[src/rtl/game_flow_ctrl_if.sv]
// Game-flow controller bus: button/crash/score/vsync inputs and status outputs.
// The master side drives inputs; the slave side is the controller.
interface game_flow_ctrl_if #(
  parameter int LIVES_W = 3,
  parameter int LEVEL_W = 2,
  parameter int SCORE_W = 16,
  parameter int ADD_W   = 4
);
  logic               v_sync_i;
  logic               press_vali_i;
  logic               crash_me_enemy_i;
  logic [ADD_W-1:0]   add_score_i;
  logic [1:0]         game_status_o;
  logic [LIVES_W-1:0] lives_o;
  logic [LEVEL_W-1:0] level_o;
  logic [SCORE_W-1:0] score_o;
  logic               invul_o;

  modport master (
    output v_sync_i, press_vali_i,
    output crash_me_enemy_i, add_score_i,
    input  game_status_o, lives_o,
    input  level_o, score_o, invul_o
  );

  modport slave (
    input  v_sync_i, press_vali_i,
    input  crash_me_enemy_i, add_score_i,
    output game_status_o, lives_o,
    output level_o, score_o, invul_o
  );
endinterface

[src/rtl/game_flow_ctrl.sv]
// Game status FSM, lives/invulnerability, saturating score and level progression.
// Optional EXTRA_LIFE_EN: each level-up grants a life up to LIVES_MAX.
module game_flow_ctrl #(
  parameter int LIVES_INIT   = 3,
  parameter int LIVES_MAX    = 7,
  parameter int LIVES_W      = 3,
  parameter int LEVEL_NUM    = 4,
  parameter int LEVEL_W      = 2,
  parameter int SCORE_W      = 16,
  parameter int ADD_W        = 4,
  parameter int LEVEL_STEP   = 100,
  parameter int INVUL_FRAMES = 120,
  parameter int FRAME_W      = 8
) (
  input logic clk_vga,
  input logic rst,
  game_flow_ctrl_if.slave bus
);

  typedef enum logic [1:0] {
    ST_IDLE  = 2'b00,
    ST_RUN   = 2'b01,
    ST_PAUSE = 2'b10,
    ST_OVER  = 2'b11
  } state_t;

  localparam int LIVES_START =
    (LIVES_INIT > LIVES_MAX) ? LIVES_MAX : LIVES_INIT;
  localparam logic [LIVES_W-1:0] L_INIT = LIVES_W'(LIVES_START);
  localparam logic [LIVES_W-1:0] L_ONE  = LIVES_W'(1);
  localparam logic [LEVEL_W-1:0] LV_TOP = LEVEL_W'(LEVEL_NUM - 1);
  localparam logic [SCORE_W-1:0] S_MAX  = '1;
  localparam logic [SCORE_W-1:0] S_STEP = SCORE_W'(LEVEL_STEP);
  localparam logic [FRAME_W-1:0] F_LOAD = FRAME_W'(INVUL_FRAMES);

  state_t             state_q;
  state_t             state_nx;
  logic               vs_q;
  logic               tick;
  logic [LIVES_W-1:0] lives_q;
  logic [LIVES_W-1:0] lives_nx;
  logic [LEVEL_W-1:0] level_q;
  logic [SCORE_W-1:0] score_q;
  logic [SCORE_W-1:0] score_nx;
  logic [SCORE_W-1:0] thr_q;
  logic [SCORE_W-1:0] thr_nx;
  logic [FRAME_W-1:0] inv_q;
  logic               run_en;
  logic               start_ld;
  logic               crash_hit;
  logic               fatal;
  logic               lvl_up;
  logic [SCORE_W:0]   s_sum;
  logic [SCORE_W:0]   t_sum;

  assign tick = vs_q & ~bus.v_sync_i;

  always_ff @(posedge clk_vga) begin
    if (rst) state_q <= ST_IDLE;
    else     state_q <= state_nx;
  end

  always_comb begin
    state_nx = state_q;
    unique case (state_q)
      ST_IDLE:  if (bus.press_vali_i) state_nx = ST_RUN;
      ST_RUN: begin
        if (fatal)                  state_nx = ST_OVER;
        else if (bus.press_vali_i)  state_nx = ST_PAUSE;
      end
      ST_PAUSE: if (bus.press_vali_i) state_nx = ST_RUN;
      ST_OVER:  if (bus.press_vali_i) state_nx = ST_IDLE;
      default:  state_nx = ST_IDLE;
    endcase
  end

  always_comb begin
    run_en    = (state_q == ST_RUN);
    start_ld  = (state_q == ST_IDLE) & bus.press_vali_i;
    crash_hit = run_en & bus.crash_me_enemy_i & (inv_q == '0);
    fatal     = crash_hit & (lives_q == L_ONE);
    lvl_up    = run_en & (score_q >= thr_q) & (level_q < LV_TOP);
  end

  always_comb begin
    s_sum    = {1'b0, score_q} + (SCORE_W+1)'(bus.add_score_i);
    score_nx = s_sum[SCORE_W] ? S_MAX : s_sum[SCORE_W-1:0];
    t_sum    = {1'b0, thr_q} + {1'b0, S_STEP};
    thr_nx   = t_sum[SCORE_W] ? S_MAX : t_sum[SCORE_W-1:0];
  end

  // A life gained on level-up cancels a coincident non-fatal hit.
  always_comb begin
    lives_nx = lives_q;
    if (fatal) begin
      lives_nx = '0;
    end else begin
      if (crash_hit) lives_nx = lives_q - L_ONE;
`ifdef EXTRA_LIFE_EN
      if (lvl_up && (lives_nx < LIVES_W'(LIVES_MAX)))
        lives_nx = lives_nx + L_ONE;
`endif
    end
  end

  always_ff @(posedge clk_vga) begin
    if (rst) begin
      vs_q    <= 1'b1;
      lives_q <= L_INIT;
      level_q <= '0;
      score_q <= '0;
      thr_q   <= S_STEP;
      inv_q   <= '0;
    end else begin
      vs_q <= bus.v_sync_i;
      if (start_ld) begin
        lives_q <= L_INIT;
        level_q <= '0;
        score_q <= '0;
        thr_q   <= S_STEP;
        inv_q   <= '0;
      end else if (run_en) begin
        lives_q <= lives_nx;
        score_q <= score_nx;
        if (lvl_up) begin
          level_q <= level_q + 1'b1;
          thr_q   <= thr_nx;
        end
        if (crash_hit && !fatal)
          inv_q <= F_LOAD;
        else if (tick && (inv_q != '0))
          inv_q <= inv_q - 1'b1;
      end
    end
  end

  assign bus.game_status_o = state_q;
  assign bus.lives_o       = lives_q;
  assign bus.level_o       = level_q;
  assign bus.score_o       = score_q;
  assign bus.invul_o       = (inv_q != '0);

endmodule

[src/flat_wrapper.sv]
// flat-port wrapper written by rule: the top's interface ports become plain ports
module game_flow_ctrl_flat 
#(
  parameter int LIVES_INIT   = 3,
  parameter int LIVES_MAX    = 7,
  parameter int LIVES_W      = 3,
  parameter int LEVEL_NUM    = 4,
  parameter int LEVEL_W      = 2,
  parameter int SCORE_W      = 16,
  parameter int ADD_W        = 4,
  parameter int LEVEL_STEP   = 100,
  parameter int INVUL_FRAMES = 120,
  parameter int FRAME_W      = 8
)
  (clk_vga, rst, bus_v_sync_i, bus_press_vali_i, bus_crash_me_enemy_i, bus_add_score_i, bus_game_status_o, bus_lives_o, bus_level_o, bus_score_o, bus_invul_o);
  game_flow_ctrl_if #(.LIVES_W(LIVES_W), .LEVEL_W(LEVEL_W), .SCORE_W(SCORE_W), .ADD_W(ADD_W)) bus_i ();
  input logic clk_vga;
  input logic rst;
  input wire logic [$bits(bus_i.v_sync_i)-1:0] bus_v_sync_i;
  input wire logic [$bits(bus_i.press_vali_i)-1:0] bus_press_vali_i;
  input wire logic [$bits(bus_i.crash_me_enemy_i)-1:0] bus_crash_me_enemy_i;
  input wire logic [$bits(bus_i.add_score_i)-1:0] bus_add_score_i;
  output wire logic [$bits(bus_i.game_status_o)-1:0] bus_game_status_o;
  output wire logic [$bits(bus_i.lives_o)-1:0] bus_lives_o;
  output wire logic [$bits(bus_i.level_o)-1:0] bus_level_o;
  output wire logic [$bits(bus_i.score_o)-1:0] bus_score_o;
  output wire logic [$bits(bus_i.invul_o)-1:0] bus_invul_o;
  assign bus_i.v_sync_i = bus_v_sync_i;
  assign bus_i.press_vali_i = bus_press_vali_i;
  assign bus_i.crash_me_enemy_i = bus_crash_me_enemy_i;
  assign bus_i.add_score_i = bus_add_score_i;
  assign bus_game_status_o = bus_i.game_status_o;
  assign bus_lives_o = bus_i.lives_o;
  assign bus_level_o = bus_i.level_o;
  assign bus_score_o = bus_i.score_o;
  assign bus_invul_o = bus_i.invul_o;
  game_flow_ctrl #(.LIVES_INIT(LIVES_INIT), .LIVES_MAX(LIVES_MAX), .LIVES_W(LIVES_W), .LEVEL_NUM(LEVEL_NUM), .LEVEL_W(LEVEL_W), .SCORE_W(SCORE_W), .ADD_W(ADD_W), .LEVEL_STEP(LEVEL_STEP), .INVUL_FRAMES(INVUL_FRAMES), .FRAME_W(FRAME_W)) u_core (.clk_vga(clk_vga), .rst(rst), .bus(bus_i));
endmodule
[config.mk]
export PLATFORM = ihp-sg13g2
export DESIGN_NAME = game_flow_ctrl_flat
export DESIGN_NICKNAME = d
export VERILOG_FILES = /design/src/rtl/game_flow_ctrl_if.sv /design/src/rtl/game_flow_ctrl.sv /design/src/flat_wrapper.sv
export SDC_FILE = /design/constraint.sdc
export NUM_CORES = 1
export LEC_CHECK = 0
export ABC_AREA = 1
export BUFFER_PORTS_ARGS = -buffer_cell sg13g2_buf_2
export CAP_MARGIN = 10
export CORE_ASPECT_RATIO = 1.4
export CORE_UTILIZATION = 50
export CTS_CLUSTER_SIZE = 8
export DETAILED_ROUTE_END_ITERATION = 7
export PLACE_DENSITY_LB_ADDON = 0.08
export SLEW_MARGIN = 25
export SYNTH_ARGS = -nofsm -noshare
export SYNTH_HDL_FRONTEND = slang
export SYNTH_SLANG_ARGS = --single-unit
[constraint.sdc]
create_clock -name clk_vga -period 3.91 [get_ports clk_vga]
set_clock_uncertainty 0.2 [all_clocks]
set_input_delay 0.1955 -clock clk_vga [delete_from_list [all_inputs] [get_ports clk_vga]]
set_output_delay 0.1955 -clock clk_vga [all_outputs]
set_load 0.005 [all_outputs]
==> results_dict.tcl, run 1 <==
set metrics [dict create \
    status "finished clean" \
    final_area_um2 5850 \
    synth.distinct_cells 32 \
    fp-row-count 30 \
    cts.sinks 47 \
    clkTransAtPathRegs_ns 0.05 \
    maxSlewViolCount 0 \
    grt_use_total_pct 6.86 \
    layout.nets 461 \
    dp_hpwl_um 6680 \
    reg2reg_from "u_core.bus.score_o[0]" \
    fp.dieH_um 153 \
    cts_tree "built" \
    start_util_pct 52.6 \
    post-layout-total-power_uw 911 \
    post_synth_main_area_contributors "dfrbpq_1 (46%), nand2_1 (8.5%), a21oi_1 (8.0%)" \
    grt_max_degree 9 \
    seq_area_frac_synth_pct 45.9 \
    fmax_mhz 504 \
    synth.largest_area_cell "dfrbpq_1" \
    gr-total-overflow 0 \
    cts_buffer_depth 2 \
    areaGrowthSynthToFinish_pct 16.7 \
    crit_type "register to register" \
    min_path_cells 4 \
    vdd_drop_max_uv 2900 \
    end_kind "register" \
    vias_per_cell 5.18 \
    drc 0 \
    synth_top_cell_area_share_pct 45.9 \
    netlist_area_um2 5010 \
    worst_ep_required_time_ns 3.81 \
    vias 2338 \
    antenna_found_initial 0 \
    layout_min_cycle_time_ns 1.99 \
    htree_levels 3 \
    cts_root_buf "buf_4" \
    rsz0062_at_grt "false" \
    ys_seq_elements 47 \
    die_w_um 120 \
    worstMarginPinSlew_ns 0.287 \
    antenna_left 0 \
    n_antenna_cell 0 \
    grt_pass1_wl_um 14300 \
    drt_iter0_markers 98 \
    layout-drive-gt1-share_pct 14.0 \
    place_area_um2 5650 \
    reg2reg_to "u_core.bus.score_o[2]" \
    finalCritPeriodShare_pct 50.8 \
    holdPathEnd "u_core.bus.score_o[0]" \
    portBuffers 32 \
    final-hold-violation-count 0 \
    ctsResizeCount 0 \
    reg2reg_depth 13 \
    power_density_nw_per_um2 156 \
    max-slew-margin-rel_pct 88.6 \
    cts_buffers 9 \
    setup_viol_count_final 0 \
    min_path_type "input port to register" \
    fin_util_pct 61.4 \
    die_area_um2 18400 \
    critPathLaunchType "register" \
    syn_inst 355 \
    wl_um 8350 \
    taps 0 \
    synth_commonest_cells "nand2_1 (59), dfrbpq_1 (47), inv_1 (47), a21oi_1 (44), nor2_1 (32)" \
    core_um2 9530 \
    clk_latency_ns 0.23 \
    cap_violations 0 \
    cp.arrival_ns 1.89 \
    fanout_violations 0 \
    grt_pass1_vias 2421 \
    synth_ff_type "dfrbpq_1" \
    tns_ns 0 \
    hp-start "bus_add_score_i[0]" \
    yosysMostFrequentCell "nand2_1" \
    io_pins 33 \
    wl_per_cell_um 18.5 \
    dr.pass1.iters 4 \
    globalplace.congestion 0.476 \
    rrSetupSlack_ns 1.92 \
    fin_hold_ws_ns 0.0493 \
    ys.warnings.count 1 \
    postSynthAreaPerCell_um2 14.1 \
    cp_max_fo 8 \
    p_leak_uw 0.246 \
]
metal layers:
| metal | routed length, µm | share of wire, % | track usage [%] | up-vias |
|---|---|---|---|---|
| Metal1 | - | - | - | 1342 |
| Metal3 | 3130 | 37 | 9.30 | 22 |
| Metal4 | 215 | 2.6 | 0.125 | 0 |
| Metal2 | 5010 | 60 | 19.1 | 974 |
| Metal5 | 0 | 0 | 0 | - |
worst max-delay path by stage:
stage	to	slack, ns	start	cells after the start
5_1_grt	u_core.bus.score_o[2]	1.62	u_core.bus.score_o[0]	13
4_1_cts	u_core.bus.score_o[2]	1.90	u_core.bus.score_o[0]	13
3_3_place_gp	u_core.bus.score_o[2]	1.93	bus_add_score_i[0]	14
6_report	u_core.bus.score_o[2]	1.92	u_core.bus.score_o[0]	13
3_5_place_dp	u_core.bus.score_o[2]	1.90	bus_add_score_i[0]	14
2_1_floorplan	u_core.thr_q[9]	2.23	u_core.thr_q[2]	15
cells by family after synthesis:
group,Yosys count,synth area share (%)
AOI/OAI and AO/OA,71,13.6
xor gates and xnor gates,18,5.21
buffers and inverters,58,7.13
DFF,47,45.9
other,1,0.145
and+or+nand+nor,160,27.9
state kept, by name, summed over array words and instances, names as in the netlist:
register / flops
u_core.bus.score_o: 16
u_core.bus.level_o: 2
u_core.bus.game_status_o: 2
u_core.inv_q: 8
u_core.bus.lives_o: 3
u_core.thr_q: 15
u_core.vs_q: 1
per-stage QoR:
stage               std cells  setup WS (ns)
finish                    451           1.92
global route              451           1.62
CTS                       451           1.90
detailed placement        437           1.90
global placement          437           1.93
floorplan                 401           2.23
worst max-delay path, cell delays in order (launching register included):
cell and delay (ns):
dfrbpq_1 0.23, nand2_2 0.08, o21ai_1 0.14, nand2_1 0.08, nand2_1 0.07, nand2_1 0.06, nand2_1 0.07, nand4_1 0.13
nor4_2 0.22, nand3_1 0.12, inv_1 0.11, nand2b_2 0.10, buf_1 0.17, a21oi_1 0.10
what timing repair did:
action                    4_1_cts  5_1_grt
setup buffers                   0        0
hold buffers                    4        0
hold endpoints to repair        3        0
power by group:
part	switching, µW	internal, µW	total, µW
sequential	4.97	652	657
clock	102	85.4	187
combinational	41.5	25.2	66.7
total	148	763	911
layout make-up:
cell class	count	area, µm²
inverters	48	267
repair buffers	50	457
tie cells	47	341
clock inverters	1	5.44
clock buffers	9	131
multi-input cells	249	2350
fillers	544	3680
flip-flops and latches	47	2300
cell usage in the layout, fill, tap and decap left out, types with 5 or more instances in the layout:
master | netlist | routed
nand2_1 | 59 | 59
inv_1 | 47 | 48
dfrbpq_1 | 47 | 47
tiehi | 1 | 47
a21oi_1 | 44 | 44
nor2_1 | 32 | 32
buf_2 | 2 | 32
nand3_1 | 26 | 26
o21ai_1 | 14 | 14
buf_1 | 6 | 14
xnor2_1 | 12 | 12
buf_4 | 2 | 9
nand2_2 | 8 | 8
a22oi_1 | 8 | 8
xor2_1 | 6 | 6
nand2b_1 | 5 | 5
Note: power is estimated with default switching activity, not from simulation.
==> inputs of run 2 (changes only) <==
==> constraint.sdc (replaced) <==
create_clock -name clk_vga -period 1.8 [get_ports clk_vga]
set_clock_uncertainty 0.2 [all_clocks]
set_input_delay 0.09 -clock clk_vga [delete_from_list [all_inputs] [get_ports clk_vga]]
set_output_delay 0.09 -clock clk_vga [all_outputs]
set_load 0.005 [all_outputs]
==> results_dict.tcl, run 2 (same netlist as run 1, synthesis figures left out) <==
set metrics [dict create \
    drt-metal2-wl_um 5510 \
    grt_use_total_pct 7.10 \
    n_antenna_cell 0 \
    crit_slowest_cell "nor4_2" \
    cts_root_buf "buf_4" \
    core_um2 9530 \
    cts.sinks 47 \
    cp_max_fo 4 \
    largest_register_ffs 16 \
    power_density_nw_per_um2 311 \
    p_leak_uw 0.221 \
    status "complete, but fails checks" \
    setup_viol_count_final 2 \
    place_inst 453 \
    fillCellCount 496 \
    path_buf_inv 0 \
    portBuffers 32 \
    areaGrowthSynthToFinish_pct 29.6 \
    grt_pass1_vias 2504 \
    final_cell_mix "inv_1 (47), nand2_1 (47), tiehi (47), buf_1 (42)" \
    ff_latch_area_um2 2320 \
    start_util_pct 52.6 \
    vdd_drop_max_uv 3340 \
    critPathLaunchType "register" \
    vias_per_cell 5.43 \
    dp_hpwl_um 7070 \
    fp.dieH_um 153 \
    taps 0 \
    vias 2699 \
    fp-row-count 30 \
    max-slew-margin-rel_pct 90.3 \
    tns_ns -0.0996 \
    cts_buffers 9 \
    gr-total-overflow 0 \
    layoutNonFillerInstCount 497 \
    layout.nets 507 \
    fin_util_pct 68.2 \
    cap_violations 0 \
    layout-drive-gt1-share_pct 23.3 \
    final-hold-violation-count 0 \
    fmax_mhz 533 \
    die_area_um2 18400 \
    route.metal4.wl_um 438 \
    antenna_left 0 \
    wl_um 9690 \
    grt_pass1_wl_um 14800 \
    critPathMostFrequentCell "nor2_2" \
    drc 0 \
    cp_top_family "simple AND/OR/NAND/NOR gates" \
    grt_max_degree 9 \
    hp-start "bus_add_score_i[0]" \
    cts_buffer_depth 2 \
    end_kind "register" \
    cp-startpoint "u_core.inv_q[1]" \
    clk_latency_ns 0.23 \
    multi_input_area_um2 2480 \
    crit_type "register to register" \
    cp.arrival_ns 1.77 \
    critPathMaxStageDelay_ns 0.22 \
    layout_min_cycle_time_ns 1.87 \
    setup_slack_ns -0.0744 \
    reg2reg_from "u_core.inv_q[1]" \
    crit_chain "nor2_2, nand3_1, nor4_2, nand2b_2, nor3_2, nand2_2, nand2_2, nand3_1, nor2_2, nand2b_2, nor2_2, nor2_1, nor3_2" \
    dr.pass1.iters 4 \
    htree_levels 3 \
    maxSlewViolCount 0 \
    wl_metal3_um 3740 \
    rsz0062_at_grt "true" \
    worst_ep_required_time_ns 1.70 \
    clkTransAtPathRegs_ns 0.04 \
    drt_iter0_markers 193 \
    min_path_type "input port to register" \
    antenna_found_initial 0 \
    fanout_violations 0 \
    die_w_um 120 \
    wl_per_cell_um 19.5 \
    io_pins 33 \
    worstMarginPinSlew_ns 0.243 \
    finalCritPeriodShare_pct 104 \
    globalplace.congestion 0.471 \
    cts_tree "built" \
    violations "negative setup slack" \
]
-- run 2: routing by layer --
layer / vias to the layer above / global-route usage, % / part of all wire (%)
Metal1: 1438 / - / -
Metal2: 1192 / 19.1 / 57
Metal3: 69 / 10.3 / 39
Metal4: 0 / 0 / 4.5
Metal5: - / 0 / 0
-- run 2: where the power goes --
group | switching [µW] | internal [µW]
clock network | 225 | 186
logic | 109 | 75.1
registers | 10.9 | 1420
-- run 2: final timing paths --
check                                              to  slack (ns)  depth (start not counted)
worst min register to register        u_core.inv_q[7]        0.09                          1
worst max register to register        u_core.inv_q[6]       -0.07                         13
worst min-delay path            u_core.bus.score_o[1]        0.04                          5
worst max-delay path                  u_core.inv_q[6]       -0.07                         13
-- run 2: metrics by stage --
stage                     worst slack, ns  area [µm²]  total power (µW)  hold slack, ns
after floorplan                     0.123        5350              1540         -0.0573
after global placement           -0.00977        5790              1590          0.0330
after detailed placement          -0.0397        5790              1590          0.0352
after CTS                         0.00535        6040              2010         0.00948
after global routing               -0.164        6500              2090          0.0384
final                             -0.0744        6500              2020          0.0378
-- run 2: worst min-delay path, cell delays in order --
cell,delay (ns)
buf_2,0.07
nand2_2,0.04
xnor2_1,0.07
a21oi_1,0.10
a21oi_2,0.06
-- run 2: final cells by class --
type	instances	area share, %
clock buffers	9	2.01
clock inverters	1	0.0838
inverters	48	4.13
multi-input cells	249	38.1
flip-flops and latches	47	35.7
tie cells	47	5.25
repair buffers	96	14.8
-- run 2: timing repair --
action | 4_1_cts | 5_1_grt
setup buffers | 0 | 29
endpoints found under the setup margin | 3 | 37
hold endpoints to repair | 8 | 0
gates resized for setup | 5 | 54
hold buffers | 6 | 0
pin swaps | 1 | 40
==> inputs of run 3 (changes only) <==
--- a/config.mk
+++ b/config.mk
@@ -9,7 +9,7 @@
 export BUFFER_PORTS_ARGS = -buffer_cell sg13g2_buf_2
 export CAP_MARGIN = 10
 export CORE_ASPECT_RATIO = 1.4
-export CORE_UTILIZATION = 50
+export CORE_UTILIZATION = 53
 export CTS_CLUSTER_SIZE = 8
 export DETAILED_ROUTE_END_ITERATION = 7
 export PLACE_DENSITY_LB_ADDON = 0.08
==> results_dict.tcl, run 3 (same netlist as run 1, synthesis figures left out) <==
set metrics [dict create \
    cts_root_buf "buf_4" \
    grt_max_degree 9 \
    portBuffers 32 \
    path_buf_inv 0 \
    grt_use_total_pct 7.16 \
    layout.nets 507 \
    max-slew-margin-rel_pct 90.7 \
    power_frac_seq_pct 70.5 \
    critPathMostFrequentCell "nor2_2" \
    cts.sinks 47 \
    post-place-ws_ns -0.0840 \
    taps 0 \
    die_area_um2 17600 \
    status "complete, but fails checks" \
    power.share.clock_pct 20.7 \
    p_int_uw 1680 \
    drc 0 \
    comb_power_share_pct 8.8 \
    die_w_um 117 \
    final-hold-violation-count 0 \
    cts_tree "built" \
    drt_iter0_markers 153 \
    vias_per_cell 5.30 \
    fanout_violations 0 \
    grt_pass1_vias 2437 \
    cp.arrival_ns 1.73 \
    maxSlewViolCount 0 \
    vias 2632 \
    rrSetupSlack_ns -0.02 \
    power_density_nw_per_um2 312 \
    antenna_found_initial 0 \
    end_kind "register" \
    place_inst 450 \
    worst_ep_required_time_ns 1.71 \
    fmax_mhz 550 \
    cp_top_family "simple AND/OR/NAND/NOR gates" \
    io_pins 33 \
    clk_latency_ns 0.23 \
    dp_hpwl_um 6700 \
    cts_buffers 9 \
    critPathMaxStageDelay_ns 0.22 \
    cts_buffer_depth 2 \
    fp-row-count 30 \
    setup_viol_count_final 2 \
    place_area_um2 5760 \
    largest_register_ffs 16 \
    globalplace.congestion 0.480 \
    vdd_drop_max_uv 3850 \
    swShare_pct 17.2 \
    violations "negative setup slack" \
    rsz0062_at_grt "true" \
    start_util_pct 54.2 \
    min_path_type "input port to register" \
    finalCritPeriodShare_pct 101 \
    wl_per_cell_um 18.7 \
    n_antenna_cell 0 \
    fin_hold_ws_ns 0.0351 \
    final_cell_mix "inv_1 (47), tiehi (47), nand2_1 (46), buf_1 (46), dfrbpq_1 (41)" \
    post-layout-total-power_uw 2020 \
    setup_slack_ns -0.0196 \
    clkTransAtPathRegs_ns 0.05 \
    crit_chain "nor2_2, nand3_1, nor4_2, nand2b_2, nor3_2, nand2_2, nand2_2, nand3_1, nor2_2, nand2b_2, nor2_2, nor2_1, nor3_2" \
    layout_min_cycle_time_ns 1.82 \
    critPathLaunchType "register" \
    layout-drive-gt1-share_pct 22.9 \
    p_switching_uw 349 \
    crit_slowest_cell "nor4_2" \
    layoutNonFillerInstCount 497 \
    worstMarginPinSlew_ns 0.233 \
    grt_pass1_wl_um 14100 \
    cap_violations 0 \
    final_area_um2 6480 \
    antenna_left 0 \
    core_um2 9250 \
    areaGrowthSynthToFinish_pct 29.2 \
    crit_type "register to register" \
    gr-total-overflow 0 \
    cp_max_fo 3 \
    dr.pass1.iters 4 \
    fp.dieH_um 150 \
    htree_levels 3 \
    p_leak_uw 0.199 \
    wl_um 9310 \
]
==> run 3: cell types whose count changed in the layout (fill, tap and decap cells not counted), moves of 2 or more <==
cell | previous run | this run
buf_2 | 39 | 37
buf_1 | 42 | 46
dfrbpq_1 | 39 | 41
buf_8 | 8 | 6
dfrbpq_2 | 8 | 6
==> run 3: power groups by stage <==
stage | combinational, µW | sequential, µW | clock [µW]
6_report | 178 | 1430 | 418
5_1_grt | 199 | 1430 | 470
4_1_cts | 153 | 1430 | 434
3_5_place_dp | 141 | 1450 | 0
3_3_place_gp | 140 | 1440 | 0
2_1_floorplan | 92.4 | 1440 | 0
==> run 3: cell type report <==
| class | count | area [µm²] |
|---|---|---|
| fill | 497 | 2770 |
| timing repair buffer | 96 | 924 |
| clock buffer | 9 | 131 |
| sequential | 47 | 2310 |
| tie | 47 | 341 |
| clock inverter | 1 | 5.44 |
| multi-input combinational | 249 | 2500 |
| inverter | 48 | 269 |
==> run 3: metal layers <==
layer	wire, µm	up-vias	GRT usage, %	part of all wire, %
Metal5	0	-	0	0
Metal4	304	0	0	3.3
Metal3	3300	58	9.17	35
Metal2	5710	1136	21.3	61
Metal1	-	1438	-	-
==> run 3: path summary, 6_finish.rpt <==
check	from	end	cells after the start
max reg2reg	u_core.inv_q[1]	u_core.inv_q[6]	13
min	bus_add_score_i[0]	u_core.bus.score_o[1]	5
max	u_core.inv_q[1]	u_core.inv_q[6]	13
min reg2reg	u_core.inv_q[7]	u_core.inv_q[7]	1
==> run 3: stage by stage <==
step | util, % | setup TNS (ns)
after global routing | 70.0 | -1.69
after detailed placement | 62.3 | -0.0955
final | 70.0 | -0.0211
after global placement | 62.3 | -0.0488
after floorplan | - | 0
after CTS | 64.9 | 0
==> run 3: timing repair <==
action,4_1_cts,5_1_grt
hold buffers,6,0
hold endpoints to repair,8,0
setup buffers,0,31
endpoints found under the setup margin,2,37
pin swaps,0,35
gates resized for setup,1,51
==> run 3: worst reg2reg max path: cells and delay by family, from the launching register on <==
| family | cells | stage delay [ns] |
|---|---|---|
| AND/OR/NAND/NOR | 13 | 1.32 |
| flip-flops | 1 | 0.19 |
